## src/rtl/div_ctrl.sv

```systemverilog
`default_nettype none
// +--------------------------------------------------------------------------+
// | Module   : div_ctrl                                                      |
// | Purpose  : Sequences one iterative Div instance for the EX stage.        |
// |            Accepts DIV/DIVU requests on a valid/ready handshake, resolves|
// |            divide-by-zero and signed overflow without the divider, and   |
// |            returns quotient/remainder on a valid/ready response port.    |
// |            An in-flight or pending operation can be killed with flush.   |
// | Option   : DIV_CTRL_MATCH_EN - when defined, a request whose operands    |
// |            match the divider's last completed operation reuses that      |
// |            result without restarting the divider.                        |
// | Ports    : clock, reset_n (sync, active-low), flush                      |
// |            req_valid/req_ready/req_op/req_dividend/req_divisor  request  |
// |            resp_valid/resp_ready/resp_q/resp_r                  response |
// |            div_op/div_start/div_dividend/div_divisor           to Div    |
// |            div_done/div_match/div_q/div_r                      from Div  |
// | Revision : 1.0  initial release                                          |
// +--------------------------------------------------------------------------+

package div;
  typedef enum logic {
    DIV  = 1'b0,  // signed
    DIVU = 1'b1   // unsigned
  } op_t;
endpackage

module div_ctrl #(
  parameter int DIVLEN = 32
) (
  input  logic              clock,
  input  logic              reset_n,
  input  logic              flush,
  input  logic              req_valid,
  output logic              req_ready,
  input  div::op_t          req_op,
  input  logic [DIVLEN-1:0] req_dividend,
  input  logic [DIVLEN-1:0] req_divisor,
  output logic              resp_valid,
  input  logic              resp_ready,
  output logic [DIVLEN-1:0] resp_q,
  output logic [DIVLEN-1:0] resp_r,
  output div::op_t          div_op,
  output logic              div_start,
  output logic [DIVLEN-1:0] div_dividend,
  output logic [DIVLEN-1:0] div_divisor,
  input  logic              div_done,
  input  logic              div_match,
  input  logic [DIVLEN-1:0] div_q,
  input  logic [DIVLEN-1:0] div_r
);

  typedef enum logic [1:0] {
    S_IDLE  = 2'd0,
    S_START = 2'd1,
    S_BUSY  = 2'd2,
    S_RESP  = 2'd3
  } state_t;

  localparam logic [DIVLEN-1:0] C_ALL_ONES = {DIVLEN{1'b1}};
  localparam logic [DIVLEN-1:0] C_MIN_NEG  = {1'b1, {(DIVLEN-1){1'b0}}};

  state_t            state_q, state_d;
  div::op_t          op_q, op_d;
  logic [DIVLEN-1:0] dvd_q, dvd_d;
  logic [DIVLEN-1:0] dvs_q, dvs_d;
  logic [DIVLEN-1:0] res_q_q, res_q_d;
  logic [DIVLEN-1:0] res_r_q, res_r_d;
  logic              primed_q, primed_d;
  // High during the first BUSY cycle: Div has not stepped yet, so its
  // done flag may still reflect the previous operation.
  logic              busy_first_q;

  logic accept;
  logic divisor_zero;
  logic signed_ovf;
  logic match_hit;

  assign divisor_zero = (req_divisor == '0);
  assign signed_ovf   = (req_op == div::DIV) && (req_dividend == C_MIN_NEG) &&
                        (req_divisor == C_ALL_ONES);

`ifdef DIV_CTRL_MATCH_EN
  // Div outputs are unknown until it has been started once, hence primed.
  assign match_hit = primed_q && div_done && div_match;
`else
  logic unused_match;
  assign unused_match = div_match;
  assign match_hit    = 1'b0;
`endif

  // In IDLE the divider sees the live request so div_match compares against
  // it; afterwards it sees the latched copy.
  assign div_op       = (state_q == S_IDLE) ? req_op       : op_q;
  assign div_dividend = (state_q == S_IDLE) ? req_dividend : dvd_q;
  assign div_divisor  = (state_q == S_IDLE) ? req_divisor  : dvs_q;

  assign resp_q = res_q_q;
  assign resp_r = res_r_q;
  assign accept = req_valid && req_ready;

  always_comb begin
    state_d    = state_q;
    op_d       = op_q;
    dvd_d      = dvd_q;
    dvs_d      = dvs_q;
    res_q_d    = res_q_q;
    res_r_d    = res_r_q;
    primed_d   = primed_q;
    req_ready  = 1'b0;
    div_start  = 1'b0;
    resp_valid = 1'b0;

    case (state_q)
      S_IDLE: begin
        req_ready = !flush;
        if (accept) begin
          op_d  = req_op;
          dvd_d = req_dividend;
          dvs_d = req_divisor;
          if (divisor_zero) begin
            res_q_d = C_ALL_ONES;
            res_r_d = req_dividend;
            state_d = S_RESP;
          end else if (signed_ovf) begin
            res_q_d = req_dividend;
            res_r_d = '0;
            state_d = S_RESP;
          end else if (match_hit) begin
            res_q_d = div_q;
            res_r_d = div_r;
            state_d = S_RESP;
          end else begin
            state_d = S_START;
          end
        end
      end
      S_START: begin
        div_start = 1'b1;
        primed_d  = 1'b1;
        state_d   = S_BUSY;
      end
      S_BUSY: begin
        if (!busy_first_q && div_done) begin
          res_q_d = div_q;
          res_r_d = div_r;
          state_d = S_RESP;
        end
      end
      S_RESP: begin
        resp_valid = 1'b1;
        if (resp_ready) begin
          state_d = S_IDLE;
        end
      end
      default: state_d = S_IDLE;
    endcase

    // Flush overrides every transition, including completion and hand-off.
    if (flush) begin
      state_d = S_IDLE;
    end
  end

  always_ff @(posedge clock) begin
    if (!reset_n) begin
      state_q      <= S_IDLE;
      op_q         <= div::DIV;
      dvd_q        <= '0;
      dvs_q        <= '0;
      res_q_q      <= '0;
      res_r_q      <= '0;
      primed_q     <= 1'b0;
      busy_first_q <= 1'b0;
    end else begin
      state_q      <= state_d;
      op_q         <= op_d;
      dvd_q        <= dvd_d;
      dvs_q        <= dvs_d;
      res_q_q      <= res_q_d;
      res_r_q      <= res_r_d;
      primed_q     <= primed_d;
      busy_first_q <= (state_q == S_START);
    end
  end

endmodule
`default_nettype wire

```

## config.mk

```make
export PLATFORM = ihp-sg13g2
export DESIGN_NAME = div_ctrl
export DESIGN_NICKNAME = d
export VERILOG_FILES = /design/src/rtl/div_ctrl.sv
export SDC_FILE = /design/constraint.sdc
export NUM_CORES = 1
export LEC_CHECK = 0
export ABC_CLOCK_PERIOD_IN_PS = 1680
export BUFFER_PORTS_ARGS = -buffer_cell sg13g2_buf_2
export CAP_MARGIN = 20
export CORE_MARGIN = 20
export CORE_UTILIZATION = 39
export CTS_CLUSTER_DIAMETER = 150
export DETAILED_ROUTE_END_ITERATION = 10
export PLACE_DENSITY = 0.61
export SLEW_MARGIN = 20
export SYNTH_ARGS = -nofsm -noshare
export SYNTH_HDL_FRONTEND = slang
export SYNTH_SLANG_ARGS = --single-unit
```

## constraint.sdc

```tcl
create_clock -name clock -period 1.68 [get_ports clock]
set_input_delay 0.336 -clock clock [delete_from_list [all_inputs] [get_ports clock]]
set_output_delay 0.336 -clock clock [all_outputs]
set_load 0.05 [all_outputs]
```

; Word level (Yosys, flattened, before mapping)
; Index checks and enable logic that the tools add are counted.
[totals]
regBits = 132
input_bits = 136
output_inout_bits = 132
wordCells = 53
[classes]
eq_ne = 9
muxes = 22
bitwise_logic = 2
reduce_logical = 13
[ops]
columns = operator, n
row1 = 2-to-1 mux 32 bit, 10
row2 = one-hot mux 32 bit (2 select lines), 2
row3 = "== test 32 bit, second input constant", 2
row4 = logical NOT 32 bit, 1
row5 = 2-to-1 mux 2 bit, 5
row6 = one-hot mux 2 bit (4 select lines), 1
row7 = "!= test 2 bit, second input constant", 3
row8 = "== test 2 bit, second input constant", 2
row9 = logical AND 1 bit, 4
row10 = 2-to-1 mux 1 bit, 4
row11 = AND reduction 4 bit, 1
row12 = "!= test 3 bit, second input constant", 1
row13 = AND reduction 3 bit, 1
row14 = "== test 2 x 1 -> 1 bit, second input constant", 1
row15 = logical NOT 1 bit, 2
row16 = logical NOT 2 bit, 1
row17 = NOT 1 bit, 2
row18 = AND reduction 2 bit, 1
row19 = nonzero test 2 bit, 1
row20 = OR reduction 2 bit, 1

; Logic depth before layout (Yosys ltp)
; Gate-level depths: netlist of run 1.
[depth]
depth_word = 7
mapped_depth = 9
mapped_depth_nobuf = 6

; Least setup slack after synthesis of run 1
; No wires, ideal clock.
[synth_path]
kind = in2reg
start = input port flush
end = register dvs_q[21]
setup_ps = 117
arrival_ps = 1586
required_ps = 1563
path_slack_ps = -23
path_stages = 7
path_buffers = 3
cell_sequence = nor3_1 nand2_1 buf_1 buf_2 buf_2 mux2_1 and2_1
[synth_via]
elab_chain_cells = 4
[synth_lines]
columns = item, line
row1 = "start, declared", 32  ; input logic flush,
row2 = logical NOT 1 bit, 115  ; req_ready = !flush;
row3 = 2-to-1 mux 1 bit, 113  ; case (state_q)
row4 = logical AND 1 bit, 99  ; assign accept = req_valid && req_ready;
row5 = AND reduction 2 bit (no line), n/a
row6 = "end signal, assigned", 178  ; dvs_q <= dvs_d;
row7 = "end, declared", 65  ; logic [DIVLEN-1:0] dvs_q, dvs_d;
; Every way passes these cells.
; A chain may end at the register's enable or synchronous reset.

; Final worst setup path of run 1
[layout_path]
start = register state_q[0]
end = output port div_dividend[21]
[layout_via]
elab_chain_cells = 2
[layout_lines]
columns = item, line
row1 = "start, declared", 62  ; state_t state_q, state_d;
row2 = "start signal, assigned", 175  ; state_q <= state_d;
row3 = logical NOT 2 bit, 94  ; assign div_dividend = (state_q == S_IDLE) ? req_dividend : dvd_q;
row4 = 2-to-1 mux 32 bit, 94
row5 = "end, declared", 44  ; output logic [DIVLEN-1:0] div_dividend,
; Every way passes these cells.

==> flow_metrics.env, run 1 <==
export IMPL_critPathCaptureType="output port"
export IMPL_pwr_share_comb_pct=9.8
export IMPL_yosys_most_used_dff="dfrbpq_1"
export IMPL_area_growth_synth_to_final_pct=43.7
export IMPL_fmax_mhz=609
export IMPL_grt_overflow_total=0
export IMPL_taps=0
export IMPL_crit_arrival_ps=1310
export IMPL_synth_top_area_share_pct=47.8
export IMPL_power_switching_uw=1710
export IMPL_grt_pass1_vias=7165
export IMPL_ant_nets=0
export IMPL_dieArea_mm2=0.0512
export IMPL_sequentialPowerShare_pct=47.2
export IMPL_syn_area_mm2=0.0135
export IMPL_ys_ff_latch=132
export IMPL_yosysMostFrequentCell="mux2_1"
export IMPL_nNetsFinal=1400
export IMPL_grt_max_degree=17
export IMPL_cts_buffer_depth=3
export IMPL_io_pins=268
export IMPL_clkPwrFrac_pct=43.0
export IMPL_slew_headroom_pct=87.1
export IMPL_htreeDepth=5
export IMPL_start_kind="register"
export IMPL_cp_slowest_stage_delay_ps=200
export IMPL_vdd_drop_max_v=0.00731
export IMPL_rows=48
export IMPL_wl_metal4_um=747
export IMPL_grt_pass1_wl_um=55700
export IMPL_vias=6776
export IMPL_p_int_uw=7580
export IMPL_cts_buffers=49
export IMPL_leakage_uw=1.03
export IMPL_drt_initial_drc_count=358
export IMPL_cts_tree="done"
export IMPL_finalInstanceArea_mm2=0.0194
export IMPL_synth_cells=716
export IMPL_use_metal2_pct=24.6
export IMPL_use_metal3_pct=15.8
export IMPL_finalHoldViolCount=0
export IMPL_drv_slew=0
export IMPL_syn_area_per_cell_um2=18.9
export IMPL_status="finished, violations left"
export IMPL_metal2_length_um=20700
export IMPL_groute_usage_overall_pct=9.92
export IMPL_cp_common_cell="buf_8"
export IMPL_crit_required_ps=1340
export IMPL_power_density_mw_per_mm2=478
export IMPL_cap_violations=0
export IMPL_final_util_pct=57.7
export IMPL_seqCellArea_mm2=0.00647
export IMPL_finalSetupViolCount=0
export IMPL_metal3_length_um=17400
export IMPL_root_buffer="buf_8"
export IMPL_viasPerCell=5.35
export IMPL_swShare_pct=18.4
export IMPL_hold_class="in -> reg"
export IMPL_fin_worst_skew_ps=5.14
export IMPL_wl_um=38800
export IMPL_core_area_mm2=0.0337
export IMPL_hpwl_um=32100
export IMPL_yosys_area_top_type="dfrbpq_1"
export IMPL_yosysSeqAreaShare_pct=47.8
export IMPL_path_clk_slew_ps=30
export IMPL_grtUsagemetal4_pct=0.300
export IMPL_violations="max-fanout violations"
export IMPL_drive_above_1_share_pct=29.3
export IMPL_start_util_pct=40.1
export IMPL_drcViolationCount=0
export IMPL_worst_path_max_fanout=8
export IMPL_synth_area_top_cells="dfrbpq_1 48%, mux2_1 21%, and2_1 6.5%"
export IMPL_slowest_stage="dfrbpq_2"
export IMPL_cts_hold_buf=0
export IMPL_drv_fanout=1
export IMPL_ys_warn_count=1
export IMPL_drt_pass1_iter_count=4
export IMPL_antenna_diode_count=0
export IMPL_gp_congestion=0.604
export IMPL_fill_cells=1849
export IMPL_busiest_layer="Metal2"
export IMPL_final_period_utilization_pct=97.7
export IMPL_cts_sinks=132
export IMPL_die_w_um=226
export IMPL_insertion_delay_ps=370
export IMPL_worstSetupPathType="reg -> out"
export IMPL_antenna_found_initial=0
export IMPL_die_h_um=226
export IMPL_synthTopCellsByCount="159 x mux2_1, 132 x dfrbpq_1, 97 x and2_1, 48 x nor2_1, 43 x buf_1"
export IMPL_path_cells="nor2_2 > buf_8 > buf_8 > buf_1 > mux2_1 > buf_2"
export IMPL_portBuffers=266
export IMPL_worst_pin_slew_ps=324
export IMPL_wl_per_cell_um=30.6
export IMPL_multi_input_area_mm2=0.00614
export IMPL_synth_distinct_cells=29
export IMPL_post_dp_cell_area_mm2=0.0176
export IMPL_min_period_ps=1640
power by group through the flow:
stage	Clock [uW]	Combinational, uW	Sequential (uW)
after floorplan	0	505	4410
after global placement	0	873	4410
after detailed placement	0	874	4410
after CTS	4030	891	4380
after global routing	4200	980	4380
final	3990	914	4380
metrics by stage:
stage,TNS (ps),total power [uW],cells,hold WS (ps),worst slack [ps]
after CTS,-268,9300,1260,158,-21.0
after floorplan,0,4910,847,283,156
after global routing,-69.0,9570,1266,159,-17.2
after detailed placement,-11310,5290,1207,294,-242
after global placement,-10970,5280,1206,289,-204
final,0,9290,1266,189,38.6
worst max-delay path: cells and delay by family (launching register included):
kind                   cells  cell delay [ps]
buffers and inverters      4              430
flip-flops                 1              200
multiplexers               1              160
AND/OR/NAND/NOR            1              130
kinds of logic (layout without fill, tap and decap cells):
logic type             count (synthesis)  count (layout)  synth area share (%)
buffers and inverters                 98             517                  6.86
other                                  1             132                0.0537
AND/OR/NAND/NOR                      223             223                  15.2
multiplexers                         159             159                  21.3
AO/OA/AOI/OAI                        103             103                  8.70
flip-flops                           132             132                  47.8
worst paths after layout:
path                            startpoint               end  slack (ps)  depth (start not counted)
worst max-delay path            state_q[0]  div_dividend[21]          40                          6
worst min-delay path             div_q[13]        resp_q[13]         190                          3
worst max register to register  state_q[0]        resp_r[12]         270                          7
worst min register to register   resp_q[7]         resp_q[7]         300                          2
layout make-up:
type,instances,share of cell area [%]
clock inverter,4,0.112
multi-input combinational,485,31.6
timing repair buffer,426,21.3
inverter,38,1.06
sequential,132,33.3
clock buffer,49,7.74
tie,132,4.93
registers in the layout, indices dropped and copies added, names as in the netlist:
| signal | flops |
|---|---|
| dvd_q | 32 |
| state_q | 2 |
| resp_r | 32 |
| busy_first_q | 1 |
| op_q | 1 |
| resp_q | 32 |
| dvs_q | 32 |
placed cells by master (no fill, tap or decap), types with 32 or more instances in the layout:
cell / instances
nor2b_1: 33
buf_2: 247
mux2_1: 158
tiehi: 132
nor2_1: 47
buf_8: 50
and2_1: 97
a22oi_1: 32
dfrbpq_1: 130
inv_1: 42
buf_4: 44
buf_1: 118
a221oi_1: 32
a21oi_1: 36
metal layers:
layer   part of all wire, %  up-vias
Metal1                    -     3597
Metal2                   53     3065
Metal3                   45      114
Metal4                  1.9        0
Metal5                    0        -
timing repair:
item / 4_1_cts / 5_1_grt
endpoints found under the hold margin: 0 / 0
setup buffers: 0 / 6
pin swaps: 0 / 1
resized for setup: 24 / 28
setup endpoints to repair: 59 / 54
cloned: 0 / 0
Power figures use the tool's default switching activity.
==> run 2, diff against run 1 <==
CAP_MARGIN = default   (was 20)
SETUP_SLACK_MARGIN = 0.1   (was default)
==> run 2 against run 1 <==
  * Power is 0.60% higher
  * Register-to-register slack hardly changed
  * Worst setup slack gained 92 ps
  * Maximum frequency grew 5.9%
  * Combinational power is 6.2% higher
  * Clock power barely moved
  * Sequential share of layout area down 0.83 points
  * Clock skew down 0.74 ps
  * The flow still finishes with violations (max-fanout violations)
  * Routed wire length is 0.10% lower
  * Global-route usage is 0.079 points higher
  * Die area unchanged
  * Design area grew 2.6%
  * Largest cell class unchanged
==> flow_metrics.env, run 2 (same netlist as run 1, synthesis figures left out) <==
export IMPL_status="finished, violations left"
export IMPL_violations="max-fanout violations"
export IMPL_swShare_pct=18.4
export IMPL_fmax_mhz=645
export IMPL_grtUsagemetal4_pct=0.377
export IMPL_r2r_slack_ps=260
export IMPL_drcViolationCount=0
export IMPL_start_kind="register"
export IMPL_grt_pass1_vias=7203
export IMPL_cp_slowest_stage_delay_ps=180
export IMPL_hpwl_um=32100
export IMPL_core_area_mm2=0.0337
export IMPL_fin_worst_skew_ps=4.40
export IMPL_portBuffers=266
export IMPL_cts_buffers=49
export IMPL_placedCellCount=1207
export IMPL_grt_max_degree=17
export IMPL_gp_congestion=0.604
export IMPL_mostFrequentLayoutCell="buf_2"
export IMPL_slew_headroom_pct=90.5
export IMPL_area_growth_synth_to_final_pct=47.4
export IMPL_slowest_stage="dfrbpq_2"
export IMPL_finalSetupViolCount=0
export IMPL_final_period_utilization_pct=92.2
export IMPL_worstSetupPathType="reg -> out"
export IMPL_drt_initial_drc_count=349
export IMPL_mostFrequentLayoutCells="219 x buf_2, 158 x mux2_1, 132 x tiehi"
export IMPL_cts_hold_buf=0
export IMPL_power_switching_uw=1710
export IMPL_groute_usage_overall_pct=10.0
export IMPL_hold_path_depth=3
export IMPL_use_metal2_pct=24.9
export IMPL_worst_path_max_fanout=8
export IMPL_grt_pass1_wl_um=56200
export IMPL_drv_slew=0
export IMPL_taps=0
export IMPL_drive_above_1_share_pct=29.9
export IMPL_cts_tree="done"
export IMPL_die_w_um=226
export IMPL_cp_common_cell="buf_8"
export IMPL_wl_per_cell_um=30.5
export IMPL_insertion_delay_ps=370
export IMPL_clkPwrFrac_pct=42.7
export IMPL_cap_violations=0
export IMPL_finalHoldViolCount=0
export IMPL_start_util_pct=40.1
export IMPL_ant_nets=0
export IMPL_busiest_layer="Metal2"
export IMPL_grt_overflow_total=0
export IMPL_power_density_mw_per_mm2=469
export IMPL_worst_pin_slew_ps=239
export IMPL_crit_arrival_ps=1210
export IMPL_critPathCaptureType="output port"
export IMPL_io_pins=268
export IMPL_crit_required_ps=1340
export IMPL_nNetsFinal=1406
export IMPL_layoutNonFillerInstCount=1272
export IMPL_reg2reg_depth=7
export IMPL_antenna_diode_count=0
export IMPL_vias=6723
export IMPL_path_cells="nor2_2 > buf_1 > buf_8 > buf_8 > mux2_1 > buf_4"
export IMPL_cts_sinks=132
export IMPL_drv_fanout=1
export IMPL_htreeDepth=5
export IMPL_total_power_uw=9340
export IMPL_viasPerCell=5.29
export IMPL_vdd_drop_max_v=0.00346
export IMPL_post_dp_cell_area_mm2=0.0176
export IMPL_hold_class="in -> reg"
export IMPL_finalInstanceArea_mm2=0.0199
export IMPL_antenna_found_initial=0
export IMPL_p_int_uw=7630
export IMPL_use_metal3_pct=15.8
export IMPL_root_buffer="buf_8"
export IMPL_leakage_uw=1.01
export IMPL_rows=48
export IMPL_dieArea_mm2=0.0512
export IMPL_rsz0062_at_grt="yes"
export IMPL_min_period_ps=1550
export IMPL_die_h_um=226
export IMPL_drt_pass1_iter_count=5
export IMPL_path_clk_slew_ps=30
export IMPL_wl_um=38800
export IMPL_cts_buffer_depth=3
export IMPL_pwr_share_comb_pct=10.4
export IMPL_sequentialPowerShare_pct=46.9
==> run 2: final cells by class <==
| class | count | area, um2 |
|---|---|---|
| clock inverter | 4 | 21.8 |
| timing repair buffer | 432 | 4620 |
| tie | 132 | 958 |
| clock buffer | 49 | 1500 |
| sequential | 132 | 6470 |
| fill | 1796 | 13800 |
| inverter | 38 | 207 |
| multi-input combinational | 485 | 6150 |
==> run 2: power groups by stage <==
stage / combinational (uW) / sequential, uW / clock, uW
finish: 971 / 4380 / 3990
floorplan: 505 / 4410 / 0
detailed placement: 874 / 4410 / 0
global placement: 873 / 4410 / 0
global route: 1040 / 4380 / 4200
CTS: 950 / 4380 / 4030
==> run 2: worst paths after layout <==
check	startpoint	end
setup / recovery	state_q[0]	div_divisor[17]
hold / removal	div_q[13]	resp_q[13]
setup reg to reg	state_q[1]	resp_r[12]
hold reg to reg	resp_q[7]	resp_q[7]
==> run 2: routing by layer <==
metal	up-vias	share of wire, %	wire (um)
Metal5	-	0	0
Metal4	0	2.9	1120
Metal2	3011	53	20400
Metal1	3612	-	-
Metal3	100	44	17200
==> run 2: timing repair <==
action | in CTS | in global routing
setup buffers | 2 | 10
resized for setup | 95 | 19
endpoints found under the setup margin | 65 | 75
pin swaps | 1 | 1
==> run 2: through the flow <==
step / hold WS, ps / util, % / worst slack, ps / TNS [ps]
6_report: 191 / 59.1 / 131 / 0
5_1_grt: 159 / 59.1 / 52.0 / 0
4_1_cts: 158 / 58.5 / 84.7 / 0
3_5_place_dp: 294 / 52.2 / -242 / -11310
3_3_place_gp: 289 / 52.2 / -204 / -10970
2_1_floorplan: 283 / - / 156 / 0
==> run 2: critical path: cells and delay by family, from the launching register on <==
kind	cells	cell delay, ps
simple gates	1	90
buf+inv	4	400
flops	1	180
mux	1	180
==> run 3, diff against run 2 <==
==> constraint.sdc (replaced) <==
create_clock -name clock -period 1.68 [get_ports clock]
set_input_delay 0.42 -clock clock [delete_from_list [all_inputs] [get_ports clock]]
set_output_delay 0.42 -clock clock [all_outputs]
set_load 0.05 [all_outputs]
==> run 3 against run 2 <==
  * The flow still finishes with violations (max-fanout violations)
  * Non-clock buffer count increased by 15
  * Via count increased by 0.51%
  * Maximum frequency decreased by 3.7%
  * Sequential cell count unchanged
  * Sequential power about the same
  * First-iteration DRC count decreased by 17%
  * Global-route usage about the same
  * Combinational power increased by 1%
  * Clock power about the same
  * Largest power group unchanged
==> flow_metrics.env, run 3 (same netlist as run 1, synthesis figures left out) <==
export IMPL_crit_required_ps=1260
export IMPL_fin_worst_skew_ps=5.62
export IMPL_worst_pin_slew_ps=270
export IMPL_path_delay_family="buffers and inverters"
export IMPL_mostFrequentLayoutCell="buf_2"
export IMPL_start_util_pct=40.1
export IMPL_taps=0
export IMPL_grt_pass1_vias=7290
export IMPL_cts_buffers=49
export IMPL_wl_per_cell_um=30.2
export IMPL_finalSetupViolCount=0
export IMPL_cts_tree="done"
export IMPL_power_density_mw_per_mm2=468
export IMPL_fmax_mhz=621
export IMPL_ant_nets=0
export IMPL_violations="max-fanout violations"
export IMPL_leakage_uw=0.999
export IMPL_vdd_drop_max_v=0.00775
export IMPL_antenna_diode_count=0
export IMPL_path_clk_slew_ps=20
export IMPL_drcViolationCount=0
export IMPL_dieArea_mm2=0.0512
export IMPL_drt_pass1_iter_count=4
export IMPL_cts_sinks=132
export IMPL_crit_arrival_ps=1190
export IMPL_die_h_um=226
export IMPL_worst_path_max_fanout=8
export IMPL_antenna_found_initial=0
export IMPL_setup_tns_ps=0
export IMPL_portBuffers=266
export IMPL_rsz0062_at_grt="yes"
export IMPL_hold_class="in -> reg"
export IMPL_min_from="reset_n"
export IMPL_clkPwrFrac_pct=42.8
export IMPL_groute_usage_overall_pct=10.0
export IMPL_mostFrequentLayoutCells="220 x buf_2, 156 x mux2_1, 132 x tiehi"
export IMPL_cts_buffer_depth=3
export IMPL_pwr_share_comb_pct=10.5
export IMPL_io_pins=268
export IMPL_min_period_ps=1610
export IMPL_p_int_uw=7630
export IMPL_gp_congestion=0.599
export IMPL_worstSetupPathType="reg -> out"
export IMPL_grt_overflow_total=0
export IMPL_area_growth_synth_to_final_pct=48.0
export IMPL_hpwl_um=32300
export IMPL_viasPerCell=5.25
export IMPL_fill_cells=1818
export IMPL_cp_common_cell="buf_8"
export IMPL_drive_above_1_share_pct=30.1
export IMPL_vias=6757
export IMPL_wl_um=38900
export IMPL_insertion_delay_ps=370
export IMPL_root_buffer="buf_8"
export IMPL_finalHoldViolCount=0
export IMPL_grt_pass1_wl_um=56300
export IMPL_cap_violations=0
export IMPL_swShare_pct=18.5
export IMPL_r2r_slack_ps=280
export IMPL_slew_headroom_pct=89.2
export IMPL_htreeDepth=5
export IMPL_path_cells="nor2_2 > buf_8 > buf_8 > buf_8 > mux2_1 > buf_8"
export IMPL_die_w_um=226
export IMPL_rows=48
export IMPL_cp_slowest_stage_delay_ps=180
export IMPL_grt_max_degree=17
export IMPL_drv_slew=0
export IMPL_sequentialPowerShare_pct=46.7
export IMPL_drt_initial_drc_count=291
export IMPL_setup_worst_path_start="state_q[1]"
export IMPL_final_period_utilization_pct=95.8
export IMPL_nNetsFinal=1421
export IMPL_start_kind="register"
export IMPL_slowest_stage="dfrbpq_1"
export IMPL_power_switching_uw=1740
export IMPL_path_buf_inv=4
export IMPL_drv_fanout=1
export IMPL_total_power_uw=9370
export IMPL_status="finished, violations left"
export IMPL_critPathCaptureType="output port"
export IMPL_core_area_mm2=0.0337
export IMPL_reg2reg_from="state_q[1]"
==> run 3: final timing paths <==
check	endpoint	cells past startpoint
worst max-delay path	div_dividend[9]	6
worst min-delay path	dvs_q[31]	2
worst max register to register	resp_q[13]	8
worst min register to register	resp_q[3]	2
==> run 3: per-stage QoR <==
step	cells	instance area, um2	worst slack, ps	utilization (%)	hold WS, ps
floorplan	847	14500	113	-	283
global placement	1230	17800	-308	52.7	291
detailed placement	1230	17800	-304	52.7	294
CTS	1285	19800	51.1	58.7	247
global route	1287	20000	8.91	59.4	248
finish	1287	20000	70.8	59.4	269
==> run 3: final cells by class <==
class	count	area [um2]	area share [%]
sequential	132	6470	32.3
multi-input combinational	485	6190	30.9
timing repair buffer	447	4670	23.3
clock buffer	49	1500	7.51
tie	132	958	4.79
inverter	38	207	1.03
clock inverter	4	21.8	0.109
==> run 3: repair_timing <==
action / 4_1_cts / 5_1_grt
setup buffers: 2 / 2
pin swaps: 1 / 5
hold buffers: 0 / 0
endpoints found under the setup margin: 67 / 126
resized for setup: 76 / 31
==> run 3: power by group through the flow <==
stage	Clock (uW)	Sequential [uW]	Combinational [uW]
2_1_floorplan	0	4410	505
3_3_place_gp	0	4410	890
3_5_place_dp	0	4410	891
4_1_cts	4060	4380	953
5_1_grt	4230	4380	1050
6_report	4010	4380	981
==> run 3: metal layers <==
metal | GRT usage, % | share of wire [%] | vias up | wire [um]
Metal1 | - | - | 3658 | -
Metal2 | 24.6 | 53 | 3021 | 20700
Metal3 | 16.4 | 45 | 78 | 17600
Metal4 | 0.0942 | 1.7 | 0 | 668
Metal5 | 0 | 0 | - | 0
